$ cat src/rtl/inst_aligner.sv
// Halfword realignment queue between fetch and an RV32IC decoder: splits 32-bit fetch words
// into 16/32-bit instructions with PCs. Optional macro: INST_ALIGNER_ZERO_ILLEGAL_EN.
module inst_aligner #(
    parameter int DEPTH_HW = 8,
    parameter int PC_W     = 32
) (
    input  logic                        clk,
    input  logic                        reset,
    input  logic                        flush,
    input  logic [PC_W-1:0]             flush_pc,
    input  logic                        fetch_valid,
    output logic                        fetch_ready,
    input  logic [31:0]                 fetch_data,
    output logic                        inst_valid,
    input  logic                        inst_ready,
    output logic [31:0]                 inst_data,
    output logic [PC_W-1:0]             inst_pc,
    output logic                        inst_is_compressed,
    output logic                        inst_illegal,
    output logic [$clog2(DEPTH_HW):0]   count
);
    localparam int PTR_W = $clog2(DEPTH_HW);
    localparam int CNT_W = PTR_W + 1;

    // Handshakes: a transfer happens on a rising edge where valid & ready are both high;
    // valid never depends on ready, and flush cancels any transfer in its cycle.

    logic [15:0]       buf_q [DEPTH_HW];
    logic [15:0]       buf_d [DEPTH_HW];
    logic [PTR_W-1:0]  rd_ptr_q, rd_ptr_d;
    logic [PTR_W-1:0]  wr_ptr_q, wr_ptr_d;
    logic [CNT_W-1:0]  count_q, count_d;
    logic [PC_W-1:0]   pc_q, pc_d;
    logic              skip_first_q, skip_first_d;

    logic [15:0]       h0, h1;
    logic              head_comp, head_valid, head_illegal, push_block;
    logic              push, pop;
    logic [CNT_W-1:0]  push_n, pop_n;
    logic              unused_pc_bit;

    assign unused_pc_bit = flush_pc[0];

    assign h0         = buf_q[rd_ptr_q];
    assign h1         = buf_q[rd_ptr_q + PTR_W'(1)];
    assign head_comp  = (h0[1:0] != 2'b11);
    assign head_valid = ((count_q >= CNT_W'(1)) && head_comp) || (count_q >= CNT_W'(2));

`ifdef INST_ALIGNER_ZERO_ILLEGAL_EN
    logic lock_q, lock_d;
    assign head_illegal = head_valid && (h0 == 16'h0000);
    assign push_block   = lock_q;
`else
    assign head_illegal = 1'b0;
    assign push_block   = 1'b0;
`endif

    assign fetch_ready = (count_q <= CNT_W'(DEPTH_HW - 2)) && !push_block;
    assign push        = fetch_valid && fetch_ready && !flush;
    assign pop         = head_valid && inst_ready && !flush;
    assign push_n      = !push ? CNT_W'(0) : (skip_first_q ? CNT_W'(1) : CNT_W'(2));
    assign pop_n       = !pop ? CNT_W'(0) : (head_comp ? CNT_W'(1) : CNT_W'(2));

    always_comb begin
        buf_d        = buf_q;
        rd_ptr_d     = rd_ptr_q;
        wr_ptr_d     = wr_ptr_q;
        count_d      = count_q;
        pc_d         = pc_q;
        skip_first_d = skip_first_q;
`ifdef INST_ALIGNER_ZERO_ILLEGAL_EN
        lock_d       = lock_q;
`endif
        if (flush) begin
            rd_ptr_d     = '0;
            wr_ptr_d     = '0;
            count_d      = '0;
            pc_d         = {flush_pc[PC_W-1:1], 1'b0};
            skip_first_d = flush_pc[1];
`ifdef INST_ALIGNER_ZERO_ILLEGAL_EN
            lock_d       = 1'b0;
`endif
        end else begin
            if (pop) begin
                rd_ptr_d = rd_ptr_q + PTR_W'(pop_n);
                pc_d     = pc_q + (head_comp ? PC_W'(2) : PC_W'(4));
`ifdef INST_ALIGNER_ZERO_ILLEGAL_EN
                if (head_illegal) lock_d = 1'b1;
`endif
            end
            // A redirect into the upper half of a word keeps only that upper halfword.
            if (push) begin
                if (skip_first_q) begin
                    buf_d[wr_ptr_q] = fetch_data[31:16];
                    skip_first_d    = 1'b0;
                end else begin
                    buf_d[wr_ptr_q]              = fetch_data[15:0];
                    buf_d[wr_ptr_q + PTR_W'(1)]  = fetch_data[31:16];
                end
                wr_ptr_d = wr_ptr_q + PTR_W'(push_n);
            end
            count_d = count_q + push_n - pop_n;
        end
    end

    always_ff @(posedge clk) begin
        if (reset) begin
            rd_ptr_q     <= '0;
            wr_ptr_q     <= '0;
            count_q      <= '0;
            pc_q         <= '0;
            skip_first_q <= 1'b0;
        end else begin
            rd_ptr_q     <= rd_ptr_d;
            wr_ptr_q     <= wr_ptr_d;
            count_q      <= count_d;
            pc_q         <= pc_d;
            skip_first_q <= skip_first_d;
        end
    end

`ifdef INST_ALIGNER_ZERO_ILLEGAL_EN
    always_ff @(posedge clk) begin
        if (reset) lock_q <= 1'b0;
        else       lock_q <= lock_d;
    end
`endif

    // Storage is only ever read under count, so it needs no reset.
    always_ff @(posedge clk) begin
        buf_q <= buf_d;
    end

    assign inst_valid         = head_valid;
    assign inst_data          = !head_valid ? 32'h0 : (head_comp ? {16'h0, h0} : {h1, h0});
    assign inst_pc            = pc_q;
    assign inst_is_compressed = (count_q != '0) && head_comp;
    assign inst_illegal       = head_illegal;
    assign count              = count_q;
endmodule

$ cat config.mk
export PLATFORM = ihp-sg13g2
export DESIGN_NAME = inst_aligner
export DESIGN_NICKNAME = d
export VERILOG_FILES = /design/src/rtl/inst_aligner.sv
export SDC_FILE = /design/constraint.sdc
export NUM_CORES = 1
export LEC_CHECK = 0
export BUFFER_PORTS_ARGS = -buffer_cell sg13g2_buf_2
export CORE_UTILIZATION = 40
export CTS_BUF_LIST = sg13g2_buf_8
export CTS_CLUSTER_DIAMETER = 100
export DETAILED_ROUTE_END_ITERATION = 7
export HOLD_SLACK_MARGIN = 0.15
export SETUP_SLACK_MARGIN = 0.5
export SLEW_MARGIN = 40
export SYNTH_ARGS = -nofsm -noshare
export SYNTH_HDL_FRONTEND = slang
export SYNTH_SLANG_ARGS = --single-unit
$ cat constraint.sdc
create_clock -name clk -period 5.2 [get_ports clk]
set_input_delay 0.52 -clock clk [delete_from_list [all_inputs] [get_ports clk]]
set_output_delay 0.52 -clock clk [all_outputs]
set_load 0.02 [all_outputs]
; Word level (Yosys, flattened, before mapping)
; Cells that the tools add are included.
[word_totals]
ff_bits = 171
input_bits = 69
output_inout_bits = 72
wordCells = 76
[classes]
n_addsub = 7
order_cmp = 9
n_eq_ne = 1
mux = 25
n_bitwise = 5
reduce_logical = 15
[ops]
columns = op, n
row1 = bitwise mux 128 bit, 3
row2 = two-way mux 128 bit, 1
row3 = two-way mux 32 bit, 4
row4 = binary-select mux 16 bit (select 3 bit), 2
row5 = demux 16 bit (select 3 bit), 2
row6 = two-way mux 16 bit, 6
row7 = adder 32 x 3 -> 32 bit, 1
row8 = ">= comparator 4 bit, second input constant", 4
row9 = inverter 3 -> 4 bit, 4
row10 = logical AND 1 bit, 8
row11 = "less-than comparator 4 x 1 -> 1 bit, second input constant", 2
row12 = two-way mux 2 bit, 4
row13 = "adder 3 x 1 -> 3 bit, second input constant", 2
row14 = adder 3 x 2 -> 3 bit, 2
row15 = adder 4 x 2 -> 4 bit, 1
row16 = ">= comparator 4 x 1 -> 1 bit, second input constant", 1
row17 = ">= comparator 4 x 2 -> 1 bit, second input constant", 1
row18 = "<= comparator 4 x 3 -> 1 bit, second input constant", 1
row19 = nonzero test 2 bit, 2
row20 = nonzero test 4 bit, 1
row21 = subtractor 4 x 2 -> 4 bit, 1
row22 = two-way mux 3 bit, 1
row23 = two-way mux 1 bit, 2
row24 = "!= test 2 bit, second input constant", 1
row25 = 5 further kinds, 5

; Depth between registers and ports, before layout
; Gate-level depths: netlist of run 1.
[logic_depth]
depth_word = 11
mapped_depth = 12
ltp_nobuf = 7

; Least setup slack after synthesis of run 1
; OpenSTA, ideal clock, no wires.
[synth_timing]
path_kind = register to output
start = register rd_ptr_q[1]
end = output inst_data[10]
arrival_time_ns = 1.346
path_slack_ns = 3.334
stages_incl_launch_ff = 10
n_path_buf = 4
cell_sequence = dfrbpq_1 buf_16 mux4_1 mux2_1 buf_8 a21o_1 and2_1 buf_1 buf_1 nor2_1
[synth_via]
elab_chain_len = 8
[synth_lines]
columns = element, line_no
row1 = start: declaration, 30  ; logic [PTR_W-1:0] rd_ptr_q, rd_ptr_d;
row2 = start signal: assignment, 114  ; rd_ptr_q <= rd_ptr_d;
row3 = inverter 3 -> 4 bit (implied by the code) (*), 44  ; assign h0 = buf_q[rd_ptr_q];
row4 = binary-select mux 16 bit (select 3 bit) (*), 44
row5 = two-way mux 16 bit (implied by the code) (*) (2 in a row), 44
row6 = != test 2 bit, 46  ; assign head_comp = (h0[1:0] != 2'b11);
row7 = logical AND 1 bit, 47  ; assign head_valid = ((count_q >= CNT_W'(1)) && head_comp) || (count_q >= CNT_W'(2));
row8 = logical OR 1 bit, 47
row9 = two-way mux 32 bit (*), 135  ; assign inst_data = !head_valid ? 32'h0 : (head_comp ? {16'h0, h0} : {h1, h0});
row10 = end: declaration, 16  ; output logic [31:0] inst_data,
; Every way passes the cells marked *; elsewhere a longest branch is shown, timed or not. The select of a mux whose other input is x is not followed.

; Worst setup path after layout of run 1
[layout_timing]
start = register rd_ptr_q[1]
end = output inst_data[26]
[layout_via]
elab_chain_len = 8
[layout_lines]
columns = element, line_no
row1 = branches (longest 7 deep; another with adder 3 x 1 -> 3 bit), -
row2 = two-way mux 32 bit (*), 135
; Every way passes the cells marked *. The select of a mux whose other input is x is not followed.

==> results of run 1 <==
==> final cells by class <==
| type | instances | area (um^2) |
|---|---|---|
| clock buffers | 49 | 1160 |
| clock inverters | 10 | 54.4 |
| fillers | 3229 | 28400 |
| inverters | 21 | 114 |
| multi-input cells | 1018 | 11900 |
| flip-flops and latches | 170 | 8330 |
| tie cells | 172 | 1250 |
| repair buffers | 346 | 2760 |
==> logic make-up (layout without fill, tap and decap cells) <==
| group | Yosys count | in the layout | synth area share (%) |
|---|---|---|---|
| compound gates | 425 | 425 | 19.0 |
| simple gates | 390 | 390 | 15.7 |
| buf+inv | 221 | 426 | 7.96 |
| mux | 170 | 170 | 17.3 |
| flops | 170 | 170 | 37.8 |
| xor+xnor | 33 | 33 | 2.18 |
| other cells | 2 | 172 | 0.0659 |
==> placed cells by master (no fill, tap or decap), types with 49 or more instances in the layout <==
cell,instances
sg13g2_o21ai_1,186
sg13g2_mux2_1,134
sg13g2_tiehi,170
sg13g2_nand3_1,149
sg13g2_nor2b_1,64
sg13g2_a22oi_1,131
sg13g2_buf_1,209
sg13g2_dfrbpq_1,170
sg13g2_buf_2,137
sg13g2_a21oi_1,89
sg13g2_buf_8,49
sg13g2_nor2_1,55
==> report_power, final <==
part           internal [mW]  switching, mW  total [mW]
Sequential              1.87         0.0435        1.92
Clock                  0.696          0.414        1.11
Combinational          0.192          0.221       0.414
==> registers in the layout, summed over array words and instances (netlist names) <==
register and count:
inst_pc 31, wr_ptr_q 3, count 4, buf_q 128, rd_ptr_q 3, skip_first_q 1
==> worst reg2reg max path, delay by kind of cell, from the launching register on <==
| kind | cells | stage delay, ns |
|---|---|---|
| multiplexers | 2 | 0.51 |
| AND/OR/NAND/NOR | 1 | 0.16 |
| buffers and inverters | 3 | 0.71 |
| flip-flops | 1 | 0.24 |
| XOR/XNOR | 1 | 0.13 |
| AO/OA/AOI/OAI | 3 | 0.80 |
==> metrics by stage <==
stage	instances	hold WS [ns]	area [um^2]
after global routing	1786	0.329	25600
after floorplan	1581	0.297	23300
after CTS	1786	0.316	25600
after detailed placement	1727	0.308	24400
after global placement	1727	0.307	24400
final	1786	0.313	25600
==> metal layers <==
layer | global-route usage, % | vias up | part of all wire (%)
Metal5 | 0 | - | 0
Metal3 | 16.2 | 268 | 51
Metal1 | - | 5848 | -
Metal4 | 0.0590 | 0 | 2.8
Metal2 | 20.1 | 5172 | 47
==> path summary, 6_finish.rpt <==
check	startpoint	cells after the start	to	slack [ns]
worst max-delay path	rd_ptr_q[1]$_SDFFE_PP0P_	10	inst_data[26]	2.30
worst min-delay path	buf_q[108]$_DFFE_PP_	1	buf_q[108]$_DFFE_PP_	0.31
worst max register to register	rd_ptr_q[1]$_SDFFE_PP0P_	10	inst_pc[21]$_SDFFE_PP0P_	2.51
worst min register to register	buf_q[108]$_DFFE_PP_	1	buf_q[108]$_DFFE_PP_	0.31
==> results, run 1 <==
- Counting I/O delays and the setup requirement, the final critical path takes 2.90 ns.
- The fmax is 345 MHz.
- Setup repair after global routing left no endpoint under its margin.
- The flow ran to the end, but the final reports show violations.
- The count of nets after finishing is 1847.
- The post-detailed-route count of antenna-violating nets is 0.
- The class of the most critical setup path is reg -> out.
- The total iterations of the first detailed-routing run is 5.
- The mean cell area of the mapped netlist is 15.6 um^2.
- STA classifies the critical path endpoint as an output port.
- The biggest fanout along the worst timing path is 8.
- The number of placed I/O pins is 141.
- The die covers 72700 um^2.
- The number of clock buffers added by TritonCTS is 49.
- The total power of the final layout is 3.44 mW.
- The via count of the first global-routing pass is 11191.
- sg13g2_dfrbpq_1 takes more of the synthesized area than any other cell.
- The detailed router placed 11288 vias in this run.
- After detailed routing, the wire length on Metal2 is 23500 um.
- The post-layout utilization of the core is 47.4%.
- The hold violation count in the final report was 0.
- The number of violations reported at the end of detailed-routing iteration 0 is 586.
- The count of unique library cells instantiated by Yosys is 36.
- The antenna diode instance count is 0.
- The number of max-fanout violations in the final report is 1.
- sg13g2_o21ai_1 is the most common cell in the netlist.
- The worst supply voltage drop on vdd is 0.00415 V.
- The post-synthesis instance area is 22000 um^2.
- The final setup violation count is 0.
- The clock tree from TritonCTS is built.
- The prevailing post-synth register cell is sg13g2_dfrbpq_1.
- The number of buffers and inverters on the critical path is 5.
- Using the TritonRoute via totals, the vias-per-cell ratio works out to 6.32.
- Wire segments on Metal4 add up to 1400 um in the final route.
- Max-cap violations in this run came to 0.
- The first global-routing pass estimated 77000 um of wire.
- The post-synthesis sequential element count is 170.
- Dividing total power by cell area gives a power density of 135 nW/um^2.
- The share of post-route cells with drive strength above 1 is 11.0%.
- The analysis attributes to cell leakage a power of 1890 nW.
- The latest clock arrival within the worst-skew pair is 0.31 ns.
- The maximum number of pins on one net before global-route repair is 17.
- The worst setup path is launched from a register.
- The relative slew slack is 77.6%.
- The standard cell with the maximum stage delay on the critical path is sg13g2_buf_1.
- Compared with the post-synthesis result, the final layout area differs by 16.2%.
- Wires add up to 50500 um.
- The number of remaining DRC errors is 0.
- The cell with the most instances on the worst path is sg13g2_buf_1.
- The number of I/O port buffers is 137.
- Walking the worst path, the cells encountered are buf_1 -> buf_1 -> mux4_1 -> mux2_1 -> and2_1 -> nand2_1 -> buf_1 -> buf_1 -> nor2_1 -> buf_2.
- The final setup skew is 0.00822 ns.
- The total number of tap cells is 0.
- The number of cells upsized or downsized after cts is 0.
- The remaining global-route overflow is 0.
- The top cell type by area accounts for 37.8% of the synthesized area.
- Hold repair after CTS inserted 0 buffers.
- At the pin with the least slew margin, the transition time is 0.563 ns.
- The clock transition at the registers of the reported paths is 0.03 ns.
- By area the synthesized netlist is led by sg13g2_dfrbpq_1, sg13g2_mux2_1, sg13g2_o21ai_1.
- The commonest cells after synthesis are sg13g2_o21ai_1, sg13g2_buf_1, sg13g2_dfrbpq_1, sg13g2_nand3_1, sg13g2_mux2_1.
- After detailed routing, the average wire length per cell comes to 28.3 um.
- The starting density of the core is 40.8%.
- The sum of negative setup slack is 0 ns.
- The data arrival time of the worst path is 2.38 ns.
- The number of antenna violations at the first check in global routing was 0.
- The number of pins exceeding their max-slew limit in the final report is 0.
- Once the clock tree was built, the setup fixing pass inserted 0 buffers.
- The category of cells accounting for the largest share of critical-path delay is buffers and inverters.
- The height of the chip is 270 um.
- The number of sinks handled by clock tree synthesis is 170.
- The worst min-delay path class is reg -> reg.
- The clock tree root buffer cell is sg13g2_buf_8.
- At the placement stage, the worst setup path has a slack of 2.56 ns.
- The checks that failed: fanout limit.
- The number of warnings reported in the yosys synthesis log is 1.
- The portion of the post-synthesis area used by sequential elements is 37.8%.
- Detailed placement finished with a half-perimeter wire length of 40400 um.
- The critical path required time is 4.68 ns.
- The critical path's largest stage delay is 0.26 ns.
- The maximum clock insertion buffer count is 3.
- The overall fraction of global-route tracks in use is 9.02%.
- The core outline area is 54000 um^2.
- The floorplan has 61 rows.
- The number of H-tree levels is 5.
- The sum of Metal3 wire segment lengths after detailed routing is 25600 um.
- At the end of routability-driven placement, the weighted congestion stood at 0.479.
- Setup slack on the critical path of the routed design comes to 2.30 ns.
- The fraction of the cycle the final worst path needs is 55.7%.
- In this run the horizontal extent of the chip is 270 um.
- The count of mapped cells out of synthesis is 1411.
No activity file was read; power rests on OpenSTA's default activity.
==> run 2: changes to the inputs <==
- clock period: 5.2 -> 2.95 ns (I/O delays scaled with it)
==> run 2 against run 1 <==
Against the previous run:
- the flow still finishes with violations (fanout limit)
- final area rose by 1.3%
- non-clock buffer count increased by 18
- clock skew up 0.0083 ns
- total power is 77% higher
- utilization increased by 0.60 points
- critical path depth stayed put
==> results, run 2 (same netlist as run 1, synthesis figures left out) <==
- The library cell used most frequently in the layout, excluding fill and tap cells, is sg13g2_buf_1.
- The capture point of the worst reg-to-reg path is inst_pc[13]$_SDFFE_PP0P_.
- The count of vias placed by the detailed router was 11281 (-0.062%).
- The startpoint type of the worst setup path is a register.
- The sum of negative setup slack is 0 ns (unchanged).
- The number of I/O port buffers is 137 (unchanged).
- The total iterations of the first detailed-routing run is 5 (unchanged).
- In the layout the commonest cells are sg13g2_buf_1, sg13g2_o21ai_1, sg13g2_tiehi.
- The area growth from synthesis to layout is 17.7%.
- The full die area is 72700 um^2 (unchanged).
- The number of max-fanout violations in the final report came to 1 (unchanged).
- The class of the most critical setup path is reg -> reg.
- The total Metal4 wirelength after detailed routing is 1610 um (+15%).
- The core outline area was 54000 um^2 (unchanged).
- The global-route wire length before repair is 77700 um (+0.91%).
- The register with the highest flop count is buf_q.
- The sum of net half-perimeters after detailed placement came to 40700 um (+0.60%).
- The number of vias per cell is 6.25 (-1.1%).
- The antenna diode instance count was 0 (unchanged).
- The latest clock arrival within the worst-skew pair is 0.32 ns (about the same).
- The time the final worst path needs with I/O delays and setup is 2.34 ns.
- The critical path required time is 3.14 ns (-1.54 ns).
- The worst reg-to-reg setup slack is 0.61 ns (-1.90 ns).
- The worst reg2reg path depth is 10 (unchanged).
- The hold violation count in the final report was 0 (unchanged).
- The slew at the pin closest to its max-slew limit is 0.524 ns (-0.0382 ns).
- The fmax is 428 MHz.
- The hold path endpoint is inst_pc[21]$_SDFFE_PP0P_.
- The remaining global-route overflow is 0 (unchanged).
- The biggest fanout along the worst timing path came to 8 (unchanged).
- The number of sinks handled by clock tree synthesis is 170 (unchanged).
- The fraction of the cycle the final worst path needs is 79.3%.
- The share of post-route cells with drive strength above 1 is 11.5% (+0.56 points).
- The number of placed I/O pins is 141 (unchanged).
- Setup repair after global routing left no endpoint under its margin.
- The worst supply voltage drop on vdd is 0.0169 V (+310%).
- The count of nets after finishing is 1865 (+0.97%).
- The flip-flop count of the largest register after layout is 128 (unchanged).
- The total power divided by cell area came to 235 nW/um^2 (+74%).
- The global placement routability congestion is 0.481 (+0.46%).
- The data arrival time of the worst path is 2.53 ns (+0.15 ns).
- The starting density of the core is 40.8% (unchanged).
- The wire length after detailed routing is 51000 um (+0.96%).
- The number of remaining DRC errors was 0 (unchanged).
- The relative slew slack is 79.1% (+1.5 points).
- After detailed routing, no signal wire sits above Metal5.
- The placement-stage cell area is 24400 um^2 (about the same).
- The maximum number of pins on one net before global-route repair is 17 (unchanged).
- The number of H-tree levels is 5 (unchanged).
- The via count of the first global-routing pass was 11217 (+0.23%).
- The sort of element at the end of the critical path is a register.
- The total number of tap cells is 0 (unchanged).
- The number of violations reported at the end of detailed-routing iteration 0 came to 638 (+8.9%).
- The die width was 270 um (unchanged).
- The run finished, with violations left.
- The number of antenna violations at the first check in global routing is 0 (unchanged).
- The post-route standard cell area excluding fillers is 25900 um^2 (+1.3%).
- The sum of routed wire segments on Metal2 is 23700 um (+0.91%).
- The final setup violation count is 0 (unchanged).
- The number of placement rows is 61 (unchanged).
- The checks that failed: fanout limit.
- The clock transition at the registers of the reported paths is 0.03 ns (about the same).
- In this run the critical register-to-register path is launched from rd_ptr_q[0]$_SDFFE_PP0P_.
- The TritonCTS buffer count was 49 (unchanged).
- In this run the most critical hold path is launched from flush_pc[21].
- The sum of Metal3 wire segment lengths after detailed routing is 25600 um (about the same).
- The number of pins exceeding their max-slew limit in the final report is 0 (unchanged).
- The post-detailed-route count of antenna-violating nets is 0 (unchanged).
- The count of max-cap constraint violations came to 0 (unchanged).
- The worst min-delay path class is in -> reg.
- The height of the chip is 270 um (unchanged).
- TritonCTS built the clock tree.
- The clock tree root buffer cell is sg13g2_buf_8.
- The overall fraction of global-route tracks in use is 9.10% (+0.085 points).
- The maximum clock insertion buffer count is 3 (unchanged).
- The leakage component of the power is 1870 nW (-1.2%).
- The number of cells on the worst hold path is 3 (+2).
- The per-cell routed wire length is 28.3 um (about the same).
- The final setup skew is 0.0165 ns (+0.00827 ns).
==> run 2: cell types whose count changed in the layout (fill, tap and decap cells not counted) <==
cell / before / now
sg13g2_and2_1: 8 / 7
sg13g2_and2_2: 0 / 1
sg13g2_buf_1: 209 / 202
sg13g2_buf_2: 137 / 143
sg13g2_buf_4: 0 / 1
sg13g2_dfrbpq_1: 170 / 169
sg13g2_dfrbpq_2: 0 / 1
sg13g2_dlygate4sd3_1: 0 / 18
sg13g2_mux2_1: 134 / 132
sg13g2_mux2_2: 0 / 2
sg13g2_nand2_1: 36 / 35
sg13g2_nand2_2: 1 / 2
==> run 2: how the worst max path moves through the flow <==
| stage | startpoint | to | slack [ns] | cells after the start |
|---|---|---|---|---|
| floorplan | rd_ptr_q[1]$_SDFFE_PP0P_ | inst_pc[25]$_SDFFE_PP0P_ | 1.29 | 12 |
| global placement | rd_ptr_q[1]$_SDFFE_PP0P_ | inst_pc[26]$_SDFFE_PP0P_ | 0.67 | 9 |
| detailed placement | rd_ptr_q[1]$_SDFFE_PP0P_ | inst_pc[26]$_SDFFE_PP0P_ | 0.64 | 9 |
| CTS | rd_ptr_q[0]$_SDFFE_PP0P_ | inst_data[6] | 0.54 | 8 |
| global route | rd_ptr_q[0]$_SDFFE_PP0P_ | inst_pc[13]$_SDFFE_PP0P_ | 0.49 | 10 |
| finish | rd_ptr_q[0]$_SDFFE_PP0P_ | inst_pc[13]$_SDFFE_PP0P_ | 0.61 | 10 |
==> run 2: metal layers <==
| metal | global-route usage [%] | vias up |
|---|---|---|
| Metal4 | 0.136 | 8 |
| Metal3 | 16.4 | 322 |
| Metal2 | 20.2 | 5055 |
| Metal5 | 0 | - |
| Metal1 | - | 5896 |
==> run 2: per-stage QoR <==
stage	instances	total power [mW]	hold slack, ns	setup WS, ns	utilization, %
3_5_place_dp	1727	4.13	0.308	0.642	45.1
4_1_cts	1791	6.08	0.157	0.542	47.5
3_3_place_gp	1727	4.12	0.307	0.675	45.1
5_1_grt	1804	6.29	0.154	0.491	48.0
2_1_floorplan	1581	3.92	0.297	1.29	-
6_report	1804	6.08	0.197	0.611	48.0
==> run 2: where the power goes <==
group,internal (mW),switching [mW],total [mW]
combinational,0.355,0.395,0.750
clock,1.23,0.722,1.95
sequential,3.30,0.0755,3.38
total,4.88,1.19,6.08
==> run 2: timing repair <==
action                                 4_1_cts  5_1_grt
endpoints found under the hold margin        5       16
setup endpoints to repair                   16       16
setup buffers                                0        0
hold buffers                                 5       13
gates resized for setup                      2        9
==> run 2: cell type report <==
cell class                      instances  area (um^2)
Clock buffer                           49         1160
Clock inverter                         10         54.4
Fill cell                            3285        28100
Inverter                               21          114
Multi-Input combinational cell       1018        11900
Sequential cell                       170         8330
Tie cell                              172         1250
Timing Repair Buffer                  364         3070
==> run 2: critical path, stage by stage, from the launching register on <==
cell and delay, ns:
sg13g2_dfrbpq_1 0.29, sg13g2_buf_4 0.21, sg13g2_mux4_1 0.12, sg13g2_mux2_2 0.17
sg13g2_nand2_2 0.13, sg13g2_buf_1 0.16, sg13g2_a221oi_1 0.31, sg13g2_nand4_1 0.19
sg13g2_mux2_1 0.16, sg13g2_nor3_2 0.09, sg13g2_dlygate4sd3_1 0.39
==> run 3: changes to the inputs <==
- ABC_AREA: not set -> 1
- clock period: 2.95 -> 2.1 ns (I/O delays scaled with it)
==> run 3 against run 2 <==
Against the previous run:
- the run ends with fanout limit, setup timing unresolved
- wire length rose by 23%
- final area up 10%
- count of clock-buffer cells in the layout unchanged
- total power rose by 52%
- die area down 1.6%
- synthesized cell count grew 15%
- critical path depth grew 11
- sequential power is 45% higher
- utilization grew 5.5 points
- setup slack worse by 0.73 ns
- global-route usage is 2.1 points higher
==> results, run 3 <==
- The clock transition at the registers of the reported paths is 0.03 ns (about the same).
- The cell with the most instances on the worst path is sg13g2_buf_1.
- The commonest non-fill, non-tap cell in the layout is sg13g2_buf_1.
- The flip-flop count of the largest register after layout is 128 (unchanged).
- The portion of the post-synthesis area used by sequential elements is 38.5% (+0.71 points).
- The maximum number of pins on one net before global-route repair is 17 (unchanged).
- The count of mapped cells out of synthesis is 1616 (+15%).
- The critical path required time came to 1.89 ns (-1.25 ns).
- The final setup skew is 0.00787 ns (-0.00862 ns).
- The sort of element at the end of the critical path is an output port.
- The worst supply voltage drop on vdd is 0.0134 V (-21%).
- The class of the most critical setup path is reg -> out.
- The number of violations reported at the end of detailed-routing iteration 0 came to 1000 (+57%).
- The total iterations of the first detailed-routing run was 5 (unchanged).
- The number of placement rows is 61 (unchanged).
- The number of sinks handled by clock tree synthesis is 170 (unchanged).
- The total number of tap cells is 0 (unchanged).
- sg13g2_dfrbpq_1 takes more of the synthesized area than any other cell.
- The clock tree from TritonCTS is built.
- The fill cell instance count of the final layout is 3055 (-7.0%).
- The proportion of netlist area held by the largest area contributor is 38.5% (+0.71 points).
- The worst setup slack after layout came to -0.123 ns (-0.734 ns).
- The count of unique library cells instantiated by Yosys is 32 (-11%).
- The most common cell in the synthesized netlist is sg13g2_o21ai_1.
- The TritonCTS buffer count is 49 (unchanged).
- The number of warnings reported in the yosys synthesis log is 1 (unchanged).
- The final setup violation count came to 38 (+38).
- The number of vias per cell is 6.30 (+0.80%).
- The fmax is 450 MHz.
- The sum of negative setup slack is -2.03 ns (-2.03 ns).
- CTS placed an instance of sg13g2_buf_8 at the clock tree root.
- The prevailing post-synth register cell is sg13g2_dfrbpq_1.
- The sequential cell area is 8340 um^2 (+0.11%).
- The register with the highest flop count is buf_q.
- Sorting the synthesized cells by area gives the leading types as sg13g2_dfrbpq_1, sg13g2_o21ai_1, sg13g2_a22oi_1.
- The combined buffer and inverter count along the critical path is 14 (+11).
- The wire length after detailed routing was 62700 um (+23%).
- The area growth from synthesis to layout is 32.1%.
- The post-detailed-route count of antenna-violating nets is 0 (unchanged).
- The starting density of the core came to 40.4% (-0.34 points).
- The latest clock arrival within the worst-skew pair is 0.31 ns (about the same).
- The number of antenna violations at the first check in global routing is 0 (unchanged).
- The biggest fanout along the worst timing path came to 6 (-2).
- The mean cell area of the mapped netlist was 13.4 um^2 (-14%).
- The number of remaining DRC errors was 0 (unchanged).
- The number of I/O port buffers was 137 (unchanged).
- The post-synthesis instance area was 21600 um^2 (-1.8%).
- The die width was 267 um (-0.81%).
- The full die area is 71500 um^2 (-1.6%).
- The remaining global-route overflow is 0 (unchanged).
- The count of nets after finishing is 2257 (+21%).
- The post-synthesis sequential element count came to 170 (unchanged).
- The core outline area was 53500 um^2 (-1.0%).
- The slew at the pin closest to its max-slew limit is 0.312 ns (-0.212 ns).
- The critical path goes through buf_2 -> nor2_2 -> nand2_2 -> nand3_1 -> nor2b_2 -> nor2_2 -> nand2_2 -> buf_1 -> buf_2 -> buf_8 -> o21ai_1 -> buf_1 -> buf_1 -> buf_1 -> buf_1 -> buf_1 -> buf_1 -> buf_1 -> buf_2 -> inv_2 -> buf_8.
- The total power divided by cell area was 323 nW/um^2 (+38%).
- The number of H-tree levels was 5 (unchanged).
- The post-layout utilization of the core is 53.4% (+5.5 points).
- The count of max-cap constraint violations came to 0 (unchanged).
- The area of the multi-input gates is 11400 um^2 (-4.1%).
- The relative slew slack is 87.5% (+8.5 points).
- The overall fraction of global-route tracks in use came to 11.2% (+2.1 points).
- The data arrival time of the worst path is 2.01 ns (-0.52 ns).
- The standard cell with the maximum stage delay on the critical path is sg13g2_dfrbpq_2.
- STA classifies the critical path startpoint as a register.
- The via count of the first global-routing pass is 13246 (+18%).
- The per-cell routed wire length is 28.5 um (+0.85%).
- The critical path's largest stage delay came to 0.23 ns (-0.16 ns).
- Setup repair after global routing could not meet its margin everywhere.
- The maximum clock insertion buffer count is 3 (unchanged).
- The sum of net half-perimeters after detailed placement came to 47600 um (+17%).
- The total power of the final layout is 9.22 mW (+52%).
- The share of post-route cells with drive strength above 1 is 18.4% (+6.9 points).
- The time the final worst path needs with I/O delays and setup is 2.22 ns.
- The hold violation count in the final report was 0 (unchanged).
- The height of the chip is 267 um (-0.81%).
- The checks that failed: fanout limit, setup timing.
- The antenna diode instance count is 0 (unchanged).
- The number of placed I/O pins is 141 (unchanged).
- The number of max-fanout violations in the final report came to 1 (unchanged).
- The global placement routability congestion is 0.555 (+15%).
- Dividing the final minimum period by the clock period gives 106%.
- The path class of the tightest hold or removal check is in -> reg.
- The count of vias placed by the detailed router was 13849 (+23%).
- The number of pins exceeding their max-slew limit in the final report is 0 (unchanged).
- The global-route wire length before repair is 93200 um (+20%).
- Sorting the synthesized cells by how often they occur yields sg13g2_o21ai_1, sg13g2_nand2_1, sg13g2_buf_1, sg13g2_dfrbpq_1, sg13g2_a22oi_1.
- Leaving out fill and tap cells, the most frequent cells in the layout are sg13g2_buf_1, sg13g2_o21ai_1, sg13g2_buf_2.
- The category of cells accounting for the largest share of critical-path delay is buffers and inverters.
- The pre-CTS setup slack came to -0.0736 ns (-0.716 ns).
- The flow ran to the end, but the final reports show violations.
- The leakage component of the power is 1730 nW (-7.2%).
-- run 3: where the power goes --
part	internal (mW)	total [mW]	switching [mW]
logic	0.733	1.52	0.789
clock network	1.73	2.80	1.07
registers	4.70	4.90	0.199
total	7.16	9.22	2.06
-- run 3: cell families (layout without fill, tap and decap cells) --
kind of cell	count (synthesis)	in the layout	share of synthesized area, %
flip-flops	170	170	38.5
buffers and inverters	312	723	9.69
AND/OR/NAND/NOR	507	507	20.0
AO/OA/AOI/OAI	554	554	25.9
multiplexers	60	60	5.04
other	2	172	0.0672
XOR/XNOR	11	11	0.739
-- run 3: repair_timing --
action	CTS	global route
setup buffers	66	36
pin swaps	23	37
gates cloned	0	0
endpoints found under the hold margin	30	2
resized for setup	168	73
hold buffers	30	2
setup endpoints to repair	156	181
-- run 3: final cells by class --
class / instances / share of cell area (%)
Multi-Input combinational cell: 1132 / 40.1
Clock buffer: 49 / 4.05
Sequential cell: 170 / 29.2
Tie cell: 172 / 4.37
Timing Repair Buffer: 534 / 19.4
Clock inverter: 11 / 0.210
Inverter: 129 / 2.72
-- run 3: metrics by stage --
stage,instances,hold slack [ns],instance area [um^2]
2_1_floorplan,1786,0.287,22900
3_3_place_gp,2003,0.305,24800
3_5_place_dp,2003,0.305,24800
4_1_cts,2159,0.151,27900
5_1_grt,2197,0.157,28600
6_report,2197,0.188,28600
-- run 3: final timing paths --
path                                 start                       end  slack (ns)  cells after the start
setup reg to reg  rd_ptr_q[0]$_SDFFE_PP0P_  inst_pc[23]$_SDFFE_PP0P_       -0.11                     21
setup / recovery  rd_ptr_q[0]$_SDFFE_PP0P_        inst_is_compressed       -0.12                     21
hold reg to reg        buf_q[29]$_DFFE_PP_       buf_q[29]$_DFFE_PP_        0.31                      2
hold / removal                flush_pc[27]  inst_pc[27]$_SDFFE_PP0P_        0.19                      3
-- run 3: worst reg2reg max path: stages, from the launching register on --
cell and delay [ns]:
sg13g2_dfrbpq_2 0.23, sg13g2_buf_2 0.10, sg13g2_nor2_2 0.10, sg13g2_nand2_2 0.06
sg13g2_nand3_1 0.06, sg13g2_nor2b_2 0.05, sg13g2_nor2_2 0.09, sg13g2_nand2_2 0.09
sg13g2_nand2_2 0.06, sg13g2_nand4_1 0.16, sg13g2_nor3_2 0.13, sg13g2_nand4_1 0.10
sg13g2_buf_2 0.12, sg13g2_nor3_2 0.09, sg13g2_buf_2 0.11, sg13g2_buf_8 0.08
sg13g2_nand2_2 0.06, sg13g2_nor2_2 0.09, sg13g2_buf_2 0.10, sg13g2_buf_1 0.07
sg13g2_o21ai_1 0.06, sg13g2_a21oi_1 0.08
-- run 3: routing by layer --
metal	wire length, um	global-route usage [%]	vias to the layer above
Metal2	29400	26.5	6366
Metal1	-	-	6825
Metal3	29000	18.7	646
Metal5	97	0	-
Metal4	4190	0.216	12
